--- config.mk ---
export PLATFORM = ihp-sg13g2
export DESIGN_NAME = quad_step_decoder
export DESIGN_NICKNAME = d
export VERILOG_FILES = /design/src/rtl/quad_step_decoder.sv
export SDC_FILE = /design/constraint.sdc
export NUM_CORES = 1
export LEC_CHECK = 0
export ABC_AREA = 1
export CORE_AREA = 22 22 85 88
export DETAILED_ROUTE_END_ITERATION = 8
export DIE_AREA = 0 0 107 110
export DONT_BUFFER_PORTS = 1
export GPL_ROUTABILITY_DRIVEN = 0
export GPL_TIMING_DRIVEN = 1
export SLEW_MARGIN = 10
export SYNTH_ARGS = -nofsm -noshare
export SYNTH_HDL_FRONTEND = slang
export SYNTH_SLANG_ARGS = --single-unit
--- constraint.sdc ---
create_clock -name clk -period 0.82 [get_ports clk]
set_input_delay 0.082 -clock clk [delete_from_list [all_inputs] [get_ports clk]]
set_output_delay 0.082 -clock clk [all_outputs]
set_load 0.02 [all_outputs]
--- src/rtl/quad_step_decoder.sv ---
// Quadrature A/B front end: synchronise, glitch-filter, x4 Gray decode into a registered
// step pulse plus dir level for a downstream up/down counter, with a sticky illegal-move flag.
module quad_step_decoder #(
    parameter int SYNC_STAGES = 2,
    parameter int FILTER_LEN  = 4
) (
    input  logic clk,
    input  logic reset,
    input  logic a_in,
    input  logic b_in,
    input  logic err_clr,
    output logic step,
    output logic dir,
    output logic err,
    output logic busy
);

    function automatic int clogb2(input int value);
        int res;
        res = 0;
        for (int i = 0; i < 31; i++) begin
            if ((1 << i) < value) res = i + 1;
        end
        return res;
    endfunction

    localparam int CW         = clogb2(FILTER_LEN) + 1;
    localparam int SETTLE_CYC = SYNC_STAGES + FILTER_LEN;
    localparam int SW         = $clog2(SETTLE_CYC + 1);

    localparam logic [CW-1:0] FILT_LAST   = CW'(FILTER_LEN - 1);
    localparam logic [SW-1:0] SETTLE_LAST = SW'(SETTLE_CYC - 1);

    typedef enum logic {SETTLE, RUN} state_t;

    // Forward neighbour in the up sequence {B,A}: 00 -> 01 -> 11 -> 10 -> 00
    function automatic logic [1:0] fwd_next(input logic [1:0] x);
        logic [1:0] r;
        case (x)
            2'b00:   r = 2'b01;
            2'b01:   r = 2'b11;
            2'b11:   r = 2'b10;
            default: r = 2'b00;
        endcase
        return r;
    endfunction

    state_t                  state_q, state_d;
    logic [SW-1:0]           settle_q, settle_d;
    logic [SYNC_STAGES-1:0]  a_sync_q, a_sync_d;
    logic [SYNC_STAGES-1:0]  b_sync_q, b_sync_d;
    logic [1:0]              filt_q, filt_d;
    logic [1:0][CW-1:0]      cnt_q, cnt_d;
    logic [1:0]              prev_q, prev_d;
    logic                    step_q, step_d;
    logic                    dir_q, dir_d;
    logic                    err_q, err_d;
    logic                    busy_q, busy_d;
    logic [1:0]              x_s;

    assign x_s = {b_sync_q[SYNC_STAGES-1], a_sync_q[SYNC_STAGES-1]};

    always_comb begin
        a_sync_d = {a_sync_q[SYNC_STAGES-2:0], a_in};
        b_sync_d = {b_sync_q[SYNC_STAGES-2:0], b_in};
        state_d  = state_q;
        settle_d = settle_q;
        filt_d   = filt_q;
        cnt_d    = cnt_q;
        prev_d   = prev_q;
        step_d   = 1'b0;
        dir_d    = dir_q;
        err_d    = err_q;
        busy_d   = (state_q == SETTLE);

        if (err_clr) err_d = 1'b0;

        case (state_q)
            SETTLE: begin
                // Track inputs unfiltered; prev takes the same value so release levels never step
                filt_d = x_s;
                cnt_d  = '0;
                if (settle_q == SETTLE_LAST) begin
                    state_d  = RUN;
                    prev_d   = x_s;
                    settle_d = '0;
                end else begin
                    settle_d = settle_q + SW'(1);
                end
            end
            default: begin
                for (int ch = 0; ch < 2; ch++) begin
                    if (x_s[ch] == filt_q[ch]) begin
                        cnt_d[ch] = '0;
                    end else if (cnt_q[ch] == FILT_LAST) begin
                        filt_d[ch] = x_s[ch];
                        cnt_d[ch]  = '0;
                    end else begin
                        cnt_d[ch] = cnt_q[ch] + CW'(1);
                    end
                end

                prev_d = filt_q;
                if (filt_q != prev_q) begin
                    if ((filt_q ^ prev_q) == 2'b11) begin
                        err_d = 1'b1;
                    end else begin
                        step_d = 1'b1;
                        dir_d  = (filt_q == fwd_next(prev_q));
                    end
                end
            end
        endcase
    end

    always_ff @(posedge clk) begin
        if (!reset) begin
            state_q  <= SETTLE;
            settle_q <= '0;
            a_sync_q <= '0;
            b_sync_q <= '0;
            filt_q   <= '0;
            cnt_q    <= '0;
            prev_q   <= '0;
            step_q   <= 1'b0;
            dir_q    <= 1'b1;
            err_q    <= 1'b0;
            busy_q   <= 1'b1;
        end else begin
            state_q  <= state_d;
            settle_q <= settle_d;
            a_sync_q <= a_sync_d;
            b_sync_q <= b_sync_d;
            filt_q   <= filt_d;
            cnt_q    <= cnt_d;
            prev_q   <= prev_d;
            step_q   <= step_d;
            dir_q    <= dir_d;
            err_q    <= err_d;
            busy_q   <= busy_d;
        end
    end

    assign step = step_q;
    assign dir  = dir_q;
    assign err  = err_q;
    assign busy = busy_q;

endmodule
==> Flow_metrics.wiki, run 1 <==
{| class="wikitable"
! Metric !! Value
|-
| HP Class || primary input to flip-flop
|-
| Setup-violating endpoint count in the final report || 0
|-
| Mean Syn Cell Area || 17.6 um^2
|-
| Kind of start point of the critical path || primary input
|-
| Critical path's slowest cell || sg13g2_dlygate4sd3_1
|-
| Timing-limited maximum frequency || 1.27 GHz
|-
| Pin count of the biggest net entering global routing || 17
|-
| Area grow syn2layout || 18.8%
|-
| Cts hold-fix bufs || 6
|-
| Power, Total || between 1.5 and 2 mW
|-
| Clock Root Buffer || sg13g2_buf_2
|-
| Via count of the first global-routing pass || 698
|-
| DR vias/cell || 4.83
|-
| Inserted Diodes || 0
|-
| Initial antenna violation count || 0
|-
| Synthesized flop and latch total || 22
|-
| Category of the most critical setup path || primary input to flip-flop
|-
| Fill cell total of the finished layout || 232
|-
| Dominant combinational cell family by area after synthesis || simple AND/OR/NAND/NOR gates
|-
| Fraction of final layout cells sized beyond drive strength 1 || 12.6%
|-
| Simple-gate area share of the yosys netlist || 18.2%
|-
| DRC violation count after routing || 0
|-
| DIE AREA || 0.0118 mm^2
|-
| Number of DRC markers after the initial detailed-route iteration || 43
|-
| Worst vdd rail ir drop || 5200 uV
|-
| Crit path largest cell delay || 370 ps
|-
| Static leakage || 126 nW
|-
| Critical-path maximum fanout || 1
|-
| Initial Utilization || 44.4%
|-
| Count of endpoints failing hold in the final timing report || 8
|-
| Number of clock sinks || 22
|-
| Outcome || finished with violations
|-
| Global-route wire length before repair || a little under 4000 um
|-
| Global-route congestion overflow total || 0
|-
| Global routing usage summed across all routing layers || 3.14%
|-
| Clock slew seen by the registers of the worst setup and hold paths || roughly 70 ps
|-
| Multiplexer share of the synthesized area || 0%
|-
| Die X-Extent || between 100 and 150 um
|-
| Length of the first detailed-routing pass in iterations || 4
|-
| Fin Clk Skew || slightly below 7 ps
|-
| Crit path capture type || flip-flop
|-
| Port-buffer cells || 0
|-
| Worst-path cell chain || dlygate4sd3_1 -> nand2_1 -> dlygate4sd3_1 -> inv_1
|-
| Number of ports placed on the die boundary || 9
|-
| Unique masters post-synth || 23
|-
| Hold slack || -29.6 ps
|-
| Final WL || about 2300 um
|-
| Die height || about 110 um
|-
| Worst endpoint required time || 910 ps
|-
| Number of instances in the synthesized netlist || 102
|-
| Cell area after synthesis || 0.00179 mm^2
|-
| Buffer levels on the longest clock path || 2
|-
| Number of max-fanout violations in the final report || 0
|-
| Via count || 691
|-
| Number of tap cells added at floorplan || 0
|-
| Violated checks || negative hold slack
|-
| Source-to-sink clock delay at the later pin of the worst-skew pair || approximately 200 ps
|-
| Number of clock buffers inserted by TritonCTS || 5
|-
| # H-tree levels || 2
|-
| Worst slew margin relative to its limit || 94.1%
|-
| Count of warnings emitted by yosys || 1
|-
| Bufs and invs on worst path || 3
|-
| Core area || between 0.004 and 0.005 mm^2
|-
| Post-synthesis sequential area ratio || between 60% and 70%
|-
| Worst-Margin Slew || 147 ps
|-
| Top cell family by delay on the critical path || buffers and inverters
|-
| Net total in the final layout || approximately 150
|-
| Sum Neg Setup Slack || 0 ps
|-
| Wire per inst || 16.0 um
|-
| Remaining number of nets flagged by the antenna check after routing || 0
|-
| Complex-gate fraction of the synthesized area || a little under a tenth
|-
| Post-layout minimum cycle time || 788 ps
|-
| Tcrit/Tclk final || between 90 and 100%
|-
| Final Max Tran Viols || 0
|-
| Total power density per cell area || 897 mW/mm^2
|-
| Cell row count || 17
|-
| Number of max-cap violations || 0
|-
| Detailed placer's ending HPWL || 1570 um
|-
| Setup repair after global routing missed its margin || yes
|-
| Synthesized-area fraction occupied by xor and xnor cells || about 4.0%
|-
| Most common cell type on the critical path || sg13g2_dlygate4sd3_1
|-
| Arrival time at the worst endpoint || 880 ps
|-
| Clock tree from TritonCTS || built
|-
| Post-layout utilization of the core || 52.8%
|}
## cells in the mapped netlist
cell | n | share of area, %
sg13g2_nor2_1 | 10 | 4.0
sg13g2_nand4_1 | 1 | 0.61
sg13g2_a22oi_1 | 1 | 0.60
sg13g2_xnor2_1 | 4 | 3.2
sg13g2_xor2_1 | 1 | 0.81
sg13g2_tiehi | 1 | 0.40
sg13g2_nor4_1 | 1 | 0.61
sg13g2_inv_1 | 15 | 4.6
sg13g2_nor2_2 | 1 | 0.61
sg13g2_buf_16 | 1 | 2.5
sg13g2_nor3_1 | 2 | 1.0
sg13g2_a21oi_1 | 7 | 3.5
sg13g2_nand3_1 | 5 | 2.5
sg13g2_inv_4 | 1 | 0.61
sg13g2_nand2b_2 | 1 | 0.81
sg13g2_nand3b_1 | 1 | 0.71
sg13g2_nand2_2 | 3 | 1.8
sg13g2_or2_1 | 1 | 0.51
sg13g2_dfrbpq_1 | 22 | 60
sg13g2_o21ai_1 | 10 | 5.1
sg13g2_nand2b_1 | 1 | 0.51
sg13g2_buf_1 | 1 | 0.40
sg13g2_nand2_1 | 11 | 4.4
## stage by stage
step                      hold slack (ps)  std cells  worst slack, ps  cell area, um^2
after floorplan                       165        123             90.6             1950
after global placement                166        123             49.2             1910
after detailed placement              166        123             39.6             1910
after CTS                           -36.6        136             44.3             2060
after global routing                -47.2        143            -16.7             2130
final                               -29.6        143             31.7             2130
## sequential cells by signal, indices dropped and copies added, names as in the netlist
register / count
settle_q: 3
err: 1
a_sync_q: 2
filt_q: 2
prev_q: 2
step: 1
b_sync_q: 2
state_q: 1
busy: 1
cnt_q: 6
dir: 1
## cells by family after synthesis
group	count (synthesis)
and+or+nand+nor	38
DFF	22
AOI/OAI and AO/OA	18
buffers and inverters	18
xor gates and xnor gates	5
other	1
## where the power goes
group,switching (mW),internal [mW]
registers,0.0141,1.46
clock network,0.222,0.129
logic,0.0442,0.0391
total,0.280,1.63
## what timing repair did
item | in CTS | in global routing
setup buffers | 0 | 7
endpoints found under the setup margin | 2 | 4
resized for setup | 1 | 6
pin swaps | 0 | 5
hold endpoints to repair | 13 | 10
## placed cells by master, fill, tap and decap left out, types with 2 or more instances in the layout
cell	netlist	routed
sg13g2_dlygate4sd3_1	0	6
sg13g2_dfrbpq_2	0	5
sg13g2_nand2_2	3	4
sg13g2_dfrbpq_1	22	17
sg13g2_tiehi	1	22
sg13g2_xnor2_1	4	4
sg13g2_buf_2	0	5
sg13g2_nand2_1	11	10
sg13g2_buf_1	1	9
sg13g2_nand3_1	5	5
sg13g2_nor3_1	2	2
sg13g2_inv_1	15	17
sg13g2_nor2_1	10	10
sg13g2_o21ai_1	10	10
sg13g2_a21oi_1	7	6
## worst paths after layout
| check | from | to | slack, ps | cells past startpoint |
|---|---|---|---|---|
| hold / removal | reset | prev_q[0] | -30 | 2 |
| hold reg to reg | cnt_q[0] | cnt_q[0] | 280 | 1 |
| setup / recovery | a_in | a_sync_q[0] | 30 | 4 |
| setup reg to reg | settle_q[0] | prev_q[1] | 60 | 5 |
## area by class of cell
type                            count  area [um^2]  area share (%)
Clock buffer                        5         45.4            2.13
Clock inverter                      2         10.9           0.511
Tie cell                           22          160            7.49
Multi-Input combinational cell     61          573            26.9
Inverter                           16         92.5            4.34
Timing Repair Buffer               15          163            7.66
Sequential cell                    22         1090            51.0
## per-layer routing
metal   vias up  track usage [%]  routed length, um
Metal1      400                -                  -
Metal3        4             4.65                988
Metal5        -                0                  0
Metal4        0                0                 18
Metal2      287             8.33               1290
## worst reg2reg max path: stages, from the launching register on
cell and delay [ps]:
sg13g2_dfrbpq_2 210, sg13g2_nand2_2 60, sg13g2_o21ai_1 140, sg13g2_inv_1 90, sg13g2_buf_1 80, sg13g2_a21oi_1 60
(Power assumes the default switching activity.)
==> run 2: changes to the inputs <==
--- a/config.mk
+++ b/config.mk
@@ -13,4 +13,5 @@
 export GPL_ROUTABILITY_DRIVEN = 0
 export GPL_TIMING_DRIVEN = 1
+export MAX_ROUTING_LAYER = Metal4
 export SLEW_MARGIN = 10
 export SYNTH_ARGS = -nofsm -noshare
==> constraint.sdc (replaced) <==
create_clock -name clk -period 0.82 [get_ports clk]
set_input_delay 0.082 -clock clk [delete_from_list [all_inputs] [get_ports clk]]
set_output_delay 0.082 -clock clk [all_outputs]
set_load 0.1 [all_outputs]
==> run 2 against run 1 <==
  * Total power fell by 0.58%
  * Largest power group unchanged
  * Count of clock-buffer cells in the layout did not move
  * The run still ends with negative hold slack unresolved
  * Sequential share of layout area fell by 0.13 points
  * Clock power fell by 3%
==> Flow_metrics.wiki, run 2 (same netlist as run 1, synthesis figures left out) <==
{| class="wikitable"
! Metric !! Value
|-
| Outcome || finished with violations
|-
| Violated checks || negative hold slack
|-
| Worst endpoint required time || 910 ps (about the same)
|-
| HP Class || primary input to flip-flop
|-
| Area grow syn2layout || 18.5%
|-
| Remaining number of nets flagged by the antenna check after routing || 0 (unchanged)
|-
| Total power density per cell area || 895 mW/mm^2 (-0.32%)
|-
| Worst vdd rail ir drop || 5100 uV (-2.0%)
|-
| Metal4 wire length || 21 um (+17%)
|-
| Clock Root Buffer || sg13g2_buf_2
|-
| Die X-Extent || 107 um (unchanged)
|-
| Setup-violating endpoint count in the final report || 0 (unchanged)
|-
| Timing-limited maximum frequency || 1.27 GHz (-0.23%)
|-
| Number of max-cap violations || 0 (unchanged)
|-
| Flip-flop count of the largest register after layout || 6 (unchanged)
|-
| Cell row count || 17 (unchanged)
|-
| Number of clock buffers inserted by TritonCTS || 5 (unchanged)
|-
| Port-buffer cells || 0 (unchanged)
|-
| Post-layout utilization of the core || 52.6% (-0.13 points)
|-
| Global-route wire length before repair || 3590 um (-8.8%)
|-
| Clock slew seen by the registers of the worst setup and hold paths || 60 ps (about the same)
|-
| Post-layout minimum cycle time || 790 ps (+1.80 ps)
|-
| # H-tree levels || 2 (unchanged)
|-
| Number of tap cells added at floorplan || 0 (unchanged)
|-
| Global-route congestion overflow total || 0 (unchanged)
|-
| Worst slew margin relative to its limit || 91.4% (-2.7 points)
|-
| Static leakage || 128 nW (+1.7%)
|-
| Buffer levels on the longest clock path || 2 (unchanged)
|-
| Die height || 110 um (unchanged)
|-
| DR vias/cell || 4.74 (-1.9%)
|-
| Via count || 673 (-2.6%)
|-
| Net total in the final layout || 147 (-0.68%)
|-
| Global routing usage summed across all routing layers || 4.04% (+0.90 points)
|-
| Arrival time at the worst endpoint || 880 ps (about the same)
|-
| Kind of start point of the critical path || primary input
|-
| Crit path capture type || flip-flop
|-
| Final std cell area, no fill || 0.00213 mm^2 (-0.26%)
|-
| Pin count of the biggest net entering global routing || 17 (unchanged)
|-
| Wire per inst || 14.7 um (-8.5%)
|-
| Number of max-fanout violations in the final report || 0 (unchanged)
|-
| Source-to-sink clock delay at the later pin of the worst-skew pair || 200 ps (about the same)
|-
| Start point of the worst min-delay path || reset
|-
| Most common library cell in the layout ignoring fill and taps || sg13g2_tiehi
|-
| Largest reg by FF count || cnt_q
|-
| Number of clock sinks || 22 (unchanged)
|-
| Number of DRC markers after the initial detailed-route iteration || 9 (-79%)
|-
| Count of endpoints failing hold in the final timing report || 10 (+2)
|-
| Tcrit/Tclk final || 96.4% (+0.22 points)
|-
| Core area || 0.00404 mm^2 (unchanged)
|-
| Inserted Diodes || 0 (unchanged)
|-
| Number of ports placed on the die boundary || 9 (unchanged)
|-
| Initial Utilization || 44.4% (unchanged)
|-
| R2R Path Start || settle_q[0]
|-
| Fin Clk Skew || 4.05 ps (-2.85 ps)
|-
| Metal3 layer wire length in the routed design || 937 um (-5.2%)
|-
| Category of the most critical setup path || primary input to flip-flop
|-
| Worst Setup Slack post-DPL || 26.1 ps (-13.5 ps)
|-
| Most frequent cells in the layout || 22 x sg13g2_tiehi, 20 x sg13g2_dfrbpq_1, 17 x sg13g2_inv_1
|-
| Cell area after placement || 0.00195 mm^2 (+1.9%)
|-
| Final WL || 2090 um (-9.1%)
|-
| Worst setup path startpoint || b_in
|-
| Via count of the first global-routing pass || 712 (+2.0%)
|-
| DRT Metal2 WL || 1130 um (-13%)
|-
| Worst-Margin Slew || 215 ps (+68.3 ps)
|-
| Worst setup slack after layout || 29.9 ps (-1.80 ps)
|-
| Hold slack || -33.8 ps (-4.21 ps)
|-
| DRC violation count after routing || 0 (unchanged)
|-
| Critical-path maximum fanout || 1 (unchanged)
|-
| Final Max Tran Viols || 0 (unchanged)
|-
| Sum Neg Setup Slack || 0 ps (unchanged)
|-
| Top Registers || cnt_q x6, settle_q x3
|-
| Clock tree from TritonCTS || built
|-
| Length of the first detailed-routing pass in iterations || 2 (-2)
|-
| Initial antenna violation count || 0 (unchanged)
|-
| DIE AREA || 0.0118 mm^2 (unchanged)
|-
| Fraction of final layout cells sized beyond drive strength 1 || 12.0% (-0.62 points)
|-
| Detailed placer's ending HPWL || 1530 um (-2.1%)
|}
==> run 2: cell types whose count changed in the layout (fill, tap and decap cells not counted), sizes merged <==
| cell | change |
|---|---|
| dlygate4sd3 | +1 |
| buf | -2 |
==> run 2: routing by layer <==
layer   track usage (%)  part of all wire, %
Metal2             7.27                   54
Metal5                -                    0
Metal4                0                  1.0
Metal3             4.68                   45
==> run 2: worst paths after layout <==
| kind | end | slack, ps | cells past startpoint |
|---|---|---|---|
| setup / recovery | b_sync_q[0] | 30 | 4 |
| hold / removal | settle_q[0] | -30 | 2 |
| setup reg to reg | prev_q[1] | 60 | 5 |
| hold reg to reg | cnt_q[0] | 270 | 1 |
==> run 2: through the flow <==
step                total power, mW  hold WS, ps  std cells
floorplan                      1.56          165        123
global placement               1.56          166        127
detailed placement             1.56          169        127
CTS                            1.91        -39.1        140
global route                   1.96        -51.2        142
finish                         1.90        -33.8        142
==> run 2: what timing repair did <==
item                                    in CTS  in global routing
endpoints found under the hold margin       13                 10
setup buffers                                0                  1
endpoints found under the setup margin       1                  1
hold buffers                                 6                  1
gates resized for setup                      1                  1
pin swaps                                    0                  2
==> run 2: area by class of cell <==
class                      instances  area (um^2)
fill                             226         1910
sequential                        22         1080
multi-input combinational         61          564
timing repair buffer              14          172
tie                               22          160
inverter                          16         92.5
clock buffer                       5         45.4
clock inverter                     2         10.9
==> run 2: worst max-delay path, stage by stage <==
cell	delay, ps
sg13g2_dlygate4sd3_1	340
sg13g2_nand2_1	50
sg13g2_dlygate4sd3_1	380
sg13g2_inv_1	30
==> run 2: report_power, final <==
group / switching [mW] / internal (mW)
sequential: 0.0140 / 1.46
clock: 0.213 / 0.129
combinational: 0.0444 / 0.0388
==> run 3: changes to the inputs <==
Settings changed: BUFFER_PORTS_ARGS from default to -buffer_cell sg13g2_buf_2, CORE_AREA 22 22 85 88 to default, CORE_ASPECT_RATIO from default to 0.9, CORE_MARGIN from default to 22, CORE_UTILIZATION from default to 40, DIE_AREA 0 0 107 110 to default, DONT_BUFFER_PORTS 1 to default.
==> run 3 against run 2 <==
  * The run now ends clean
  * Die area is 4.7% higher
  * Worst setup slack improved by 38 ps
  * Register-to-register slack barely moved
  * Wire length rose by 16%
  * Sequential power hardly changed
  * Sequential share of layout area rose by 0.75 points
  * Global-route usage grew 0.45 points
==> Flow_metrics.wiki, run 3 (same netlist as run 1, synthesis figures left out) <==
{| class="wikitable"
! Metric !! Value
|-
| Hold slack || 33.9 ps (+67.7 ps)
|-
| Placed Cells incl. Taps || 134 (+5.5%)
|-
| Area grow syn2layout || 16.6%
|-
| DR vias/cell || 4.96 (+4.7%)
|-
| Worst endpoint required time || 890 ps (-20 ps)
|-
| Pin count of the biggest net entering global routing || 9 (-8)
|-
| Category of the most critical setup path || flip-flop to flip-flop
|-
| Global-route wire length before repair || 3970 um (+11%)
|-
| Length of the first detailed-routing pass in iterations || 4 (+2)
|-
| Number of clock buffers inserted by TritonCTS || 5 (unchanged)
|-
| Total power density per cell area || 970 mW/mm^2 (+8.5%)
|-
| Setup-violating endpoint count in the final report || 0 (unchanged)
|-
| Final Max Tran Viols || 0 (unchanged)
|-
| Worst-Margin Slew || 215 ps (-0.304 ps)
|-
| Source-to-sink clock delay at the later pin of the worst-skew pair || 190 ps (about the same)
|-
| Count of endpoints failing hold in the final timing report || 0 (-10)
|-
| Initial Utilization || 42.3% (-2.1 points)
|-
| Post-layout minimum cycle time || 752 ps (-38.3 ps)
|-
| Number of ports placed on the die boundary || 9 (unchanged)
|-
| Tcrit/Tclk final || 91.7% (-4.7 points)
|-
| Top cell family by delay on the critical path || compound AO/OA/AOI/OAI gates
|-
| Number of buffers inserted to repair setup after CTS || 0 (unchanged)
|-
| Die X-Extent || 115 um (+7.1%)
|-
| Bufs and invs on worst path || 1 (-2)
|-
| Largest reg by FF count || cnt_q
|-
| Most common library cell in the layout ignoring fill and taps || sg13g2_tiehi
|-
| Critical-path maximum fanout || 3 (+2)
|-
| DRC violation count after routing || 0 (unchanged)
|-
| Via count of the first global-routing pass || 689 (-3.2%)
|-
| Worst Setup Slack post-DPL || 33.1 ps (+7.06 ps)
|-
| Cell area after placement || 0.00200 mm^2 (+3.1%)
|-
| Crit path largest cell delay || 210 ps (-170 ps)
|-
| Number of max-cap violations || 0 (unchanged)
|-
| Wire per inst || 17.2 um (+17%)
|-
| # H-tree levels || 2 (unchanged)
|-
| Number of tap cells added at floorplan || 0 (unchanged)
|-
| Inserted Diodes || 0 (unchanged)
|-
| Power, Total || 2.03 mW (+6.7%)
|-
| Flip-flop count of the largest register after layout || 6 (unchanged)
|-
| Number of clock sinks || 22 (unchanged)
|-
| Detailed placer's ending HPWL || 1920 um (+25%)
|-
| Final cell count without fillers || 141 (-0.70%)
|-
| Port-buffer cells || 8 (+8)
|-
| Net total in the final layout || 146 (-0.68%)
|-
| Buffer levels on the longest clock path || 2 (unchanged)
|-
| Crit path capture type || flip-flop
|-
| Final WL || 2430 um (+16%)
|-
| Static leakage || 141 nW (+10%)
|-
| Arrival time at the worst endpoint || 820 ps (-60 ps)
|-
| Number of max-fanout violations in the final report || 0 (unchanged)
|-
| Final std cell area, no fill || 0.00209 mm^2 (-1.6%)
|-
| Clock tree from TritonCTS || built
|-
| Via count || 700 (+4.0%)
|-
| Most common cell type on the critical path || sg13g2_o21ai_1
|-
| Global routing usage summed across all routing layers || 4.49% (+0.45 points)
|-
| Worst vdd rail ir drop || 4270 uV (-16%)
|-
| Clock slew seen by the registers of the worst setup and hold paths || 40 ps (-20 ps)
|-
| HP Class || primary input to flip-flop
|-
| Setup repair after global routing missed its margin || no
|-
| Core area || 0.00424 mm^2 (+4.9%)
|-
| Kind of start point of the critical path || flip-flop
|-
| Remaining number of nets flagged by the antenna check after routing || 0 (unchanged)
|-
| Initial antenna violation count || 0 (unchanged)
|-
| Most frequent cells in the layout || 22 x sg13g2_tiehi, 21 x sg13g2_dfrbpq_1, 17 x sg13g2_inv_1
|-
| Die height || 108 um (-2.2%)
|-
| Clock Root Buffer || sg13g2_buf_4
|-
| Critical path's slowest cell || sg13g2_dfrbpq_1
|-
| Global-route congestion overflow total || 0 (unchanged)
|-
| Fin Clk Skew || 2.46 ps (-1.58 ps)
|-
| Worst slew margin relative to its limit || 91.4% (about the same)
|-
| Post-layout utilization of the core || 49.4% (-3.3 points)
|-
| Outcome || completed
|-
| Timing-limited maximum frequency || 1.33 GHz (+5.1%)
|-
| Top Registers || cnt_q x6, settle_q x3
|-
| Cell row count || 16 (-1)
|-
| Fraction of final layout cells sized beyond drive strength 1 || 15.6% (+3.6 points)
|-
| Sum Neg Setup Slack || 0 ps (unchanged)
|-
| Number of DRC markers after the initial detailed-route iteration || 21 (+12)
|-
| DIE AREA || 0.0123 mm^2 (+4.7%)
|-
| Worst-path cell chain || nand2_2 -> o21ai_1 -> inv_1 -> o21ai_1 -> a21oi_1
|-
| Worst setup slack after layout || 68.2 ps (+38.3 ps)
|}
-- run 3: cell count changes in the layout (fill, tap and decap cells not counted), sizes merged --
cell	before	now
dlygate4sd3	7	0
buf	12	18
-- run 3: layer usage --
metal   global-route usage, %  vias to the layer above  wire [um]  part of all wire (%)
Metal3                   4.64                       14       1050                    43
Metal2                   8.78                      287       1320                    54
Metal5                      -                        -          0                     0
Metal1                      -                      399          -                     -
Metal4                      0                        0         63                   2.6
-- run 3: path summary, 6_finish.rpt --
path	from	end	slack (ps)	cells after the start
setup / recovery	settle_q[0]	prev_q[1]	70	5
hold / removal	b_in	b_sync_q[0]	30	3
setup reg to reg	settle_q[0]	prev_q[1]	70	5
hold reg to reg	b_sync_q[0]	b_sync_q[1]	260	2
-- run 3: final cells by class --
cell class | instances | area, um^2
clock buffers | 5 | 72.6
clock inverters | 2 | 10.9
fillers | 250 | 2150
inverters | 16 | 92.5
multi-input cells | 61 | 564
flip-flops and latches | 22 | 1080
tie cells | 22 | 160
repair buffers | 13 | 112
-- run 3: worst register-to-register path, stage delays in order (launching register included) --
cell and delay, ps:
sg13g2_dfrbpq_1 210, sg13g2_nand2_2 80, sg13g2_o21ai_1 110, sg13g2_inv_1 80
sg13g2_o21ai_1 100, sg13g2_a21oi_1 50
-- run 3: what timing repair did --
| action | CTS | global route |
|---|---|---|
| resized for setup | 0 | 2 |
| hold buffers | 0 | 0 |
| setup endpoints to repair | 0 | 3 |
-- run 3: where the power goes --
group          internal, mW  switching [mW]  total, mW
sequential             1.47          0.0153       1.49
clock                 0.232           0.230      0.462
combinational        0.0291          0.0526     0.0818
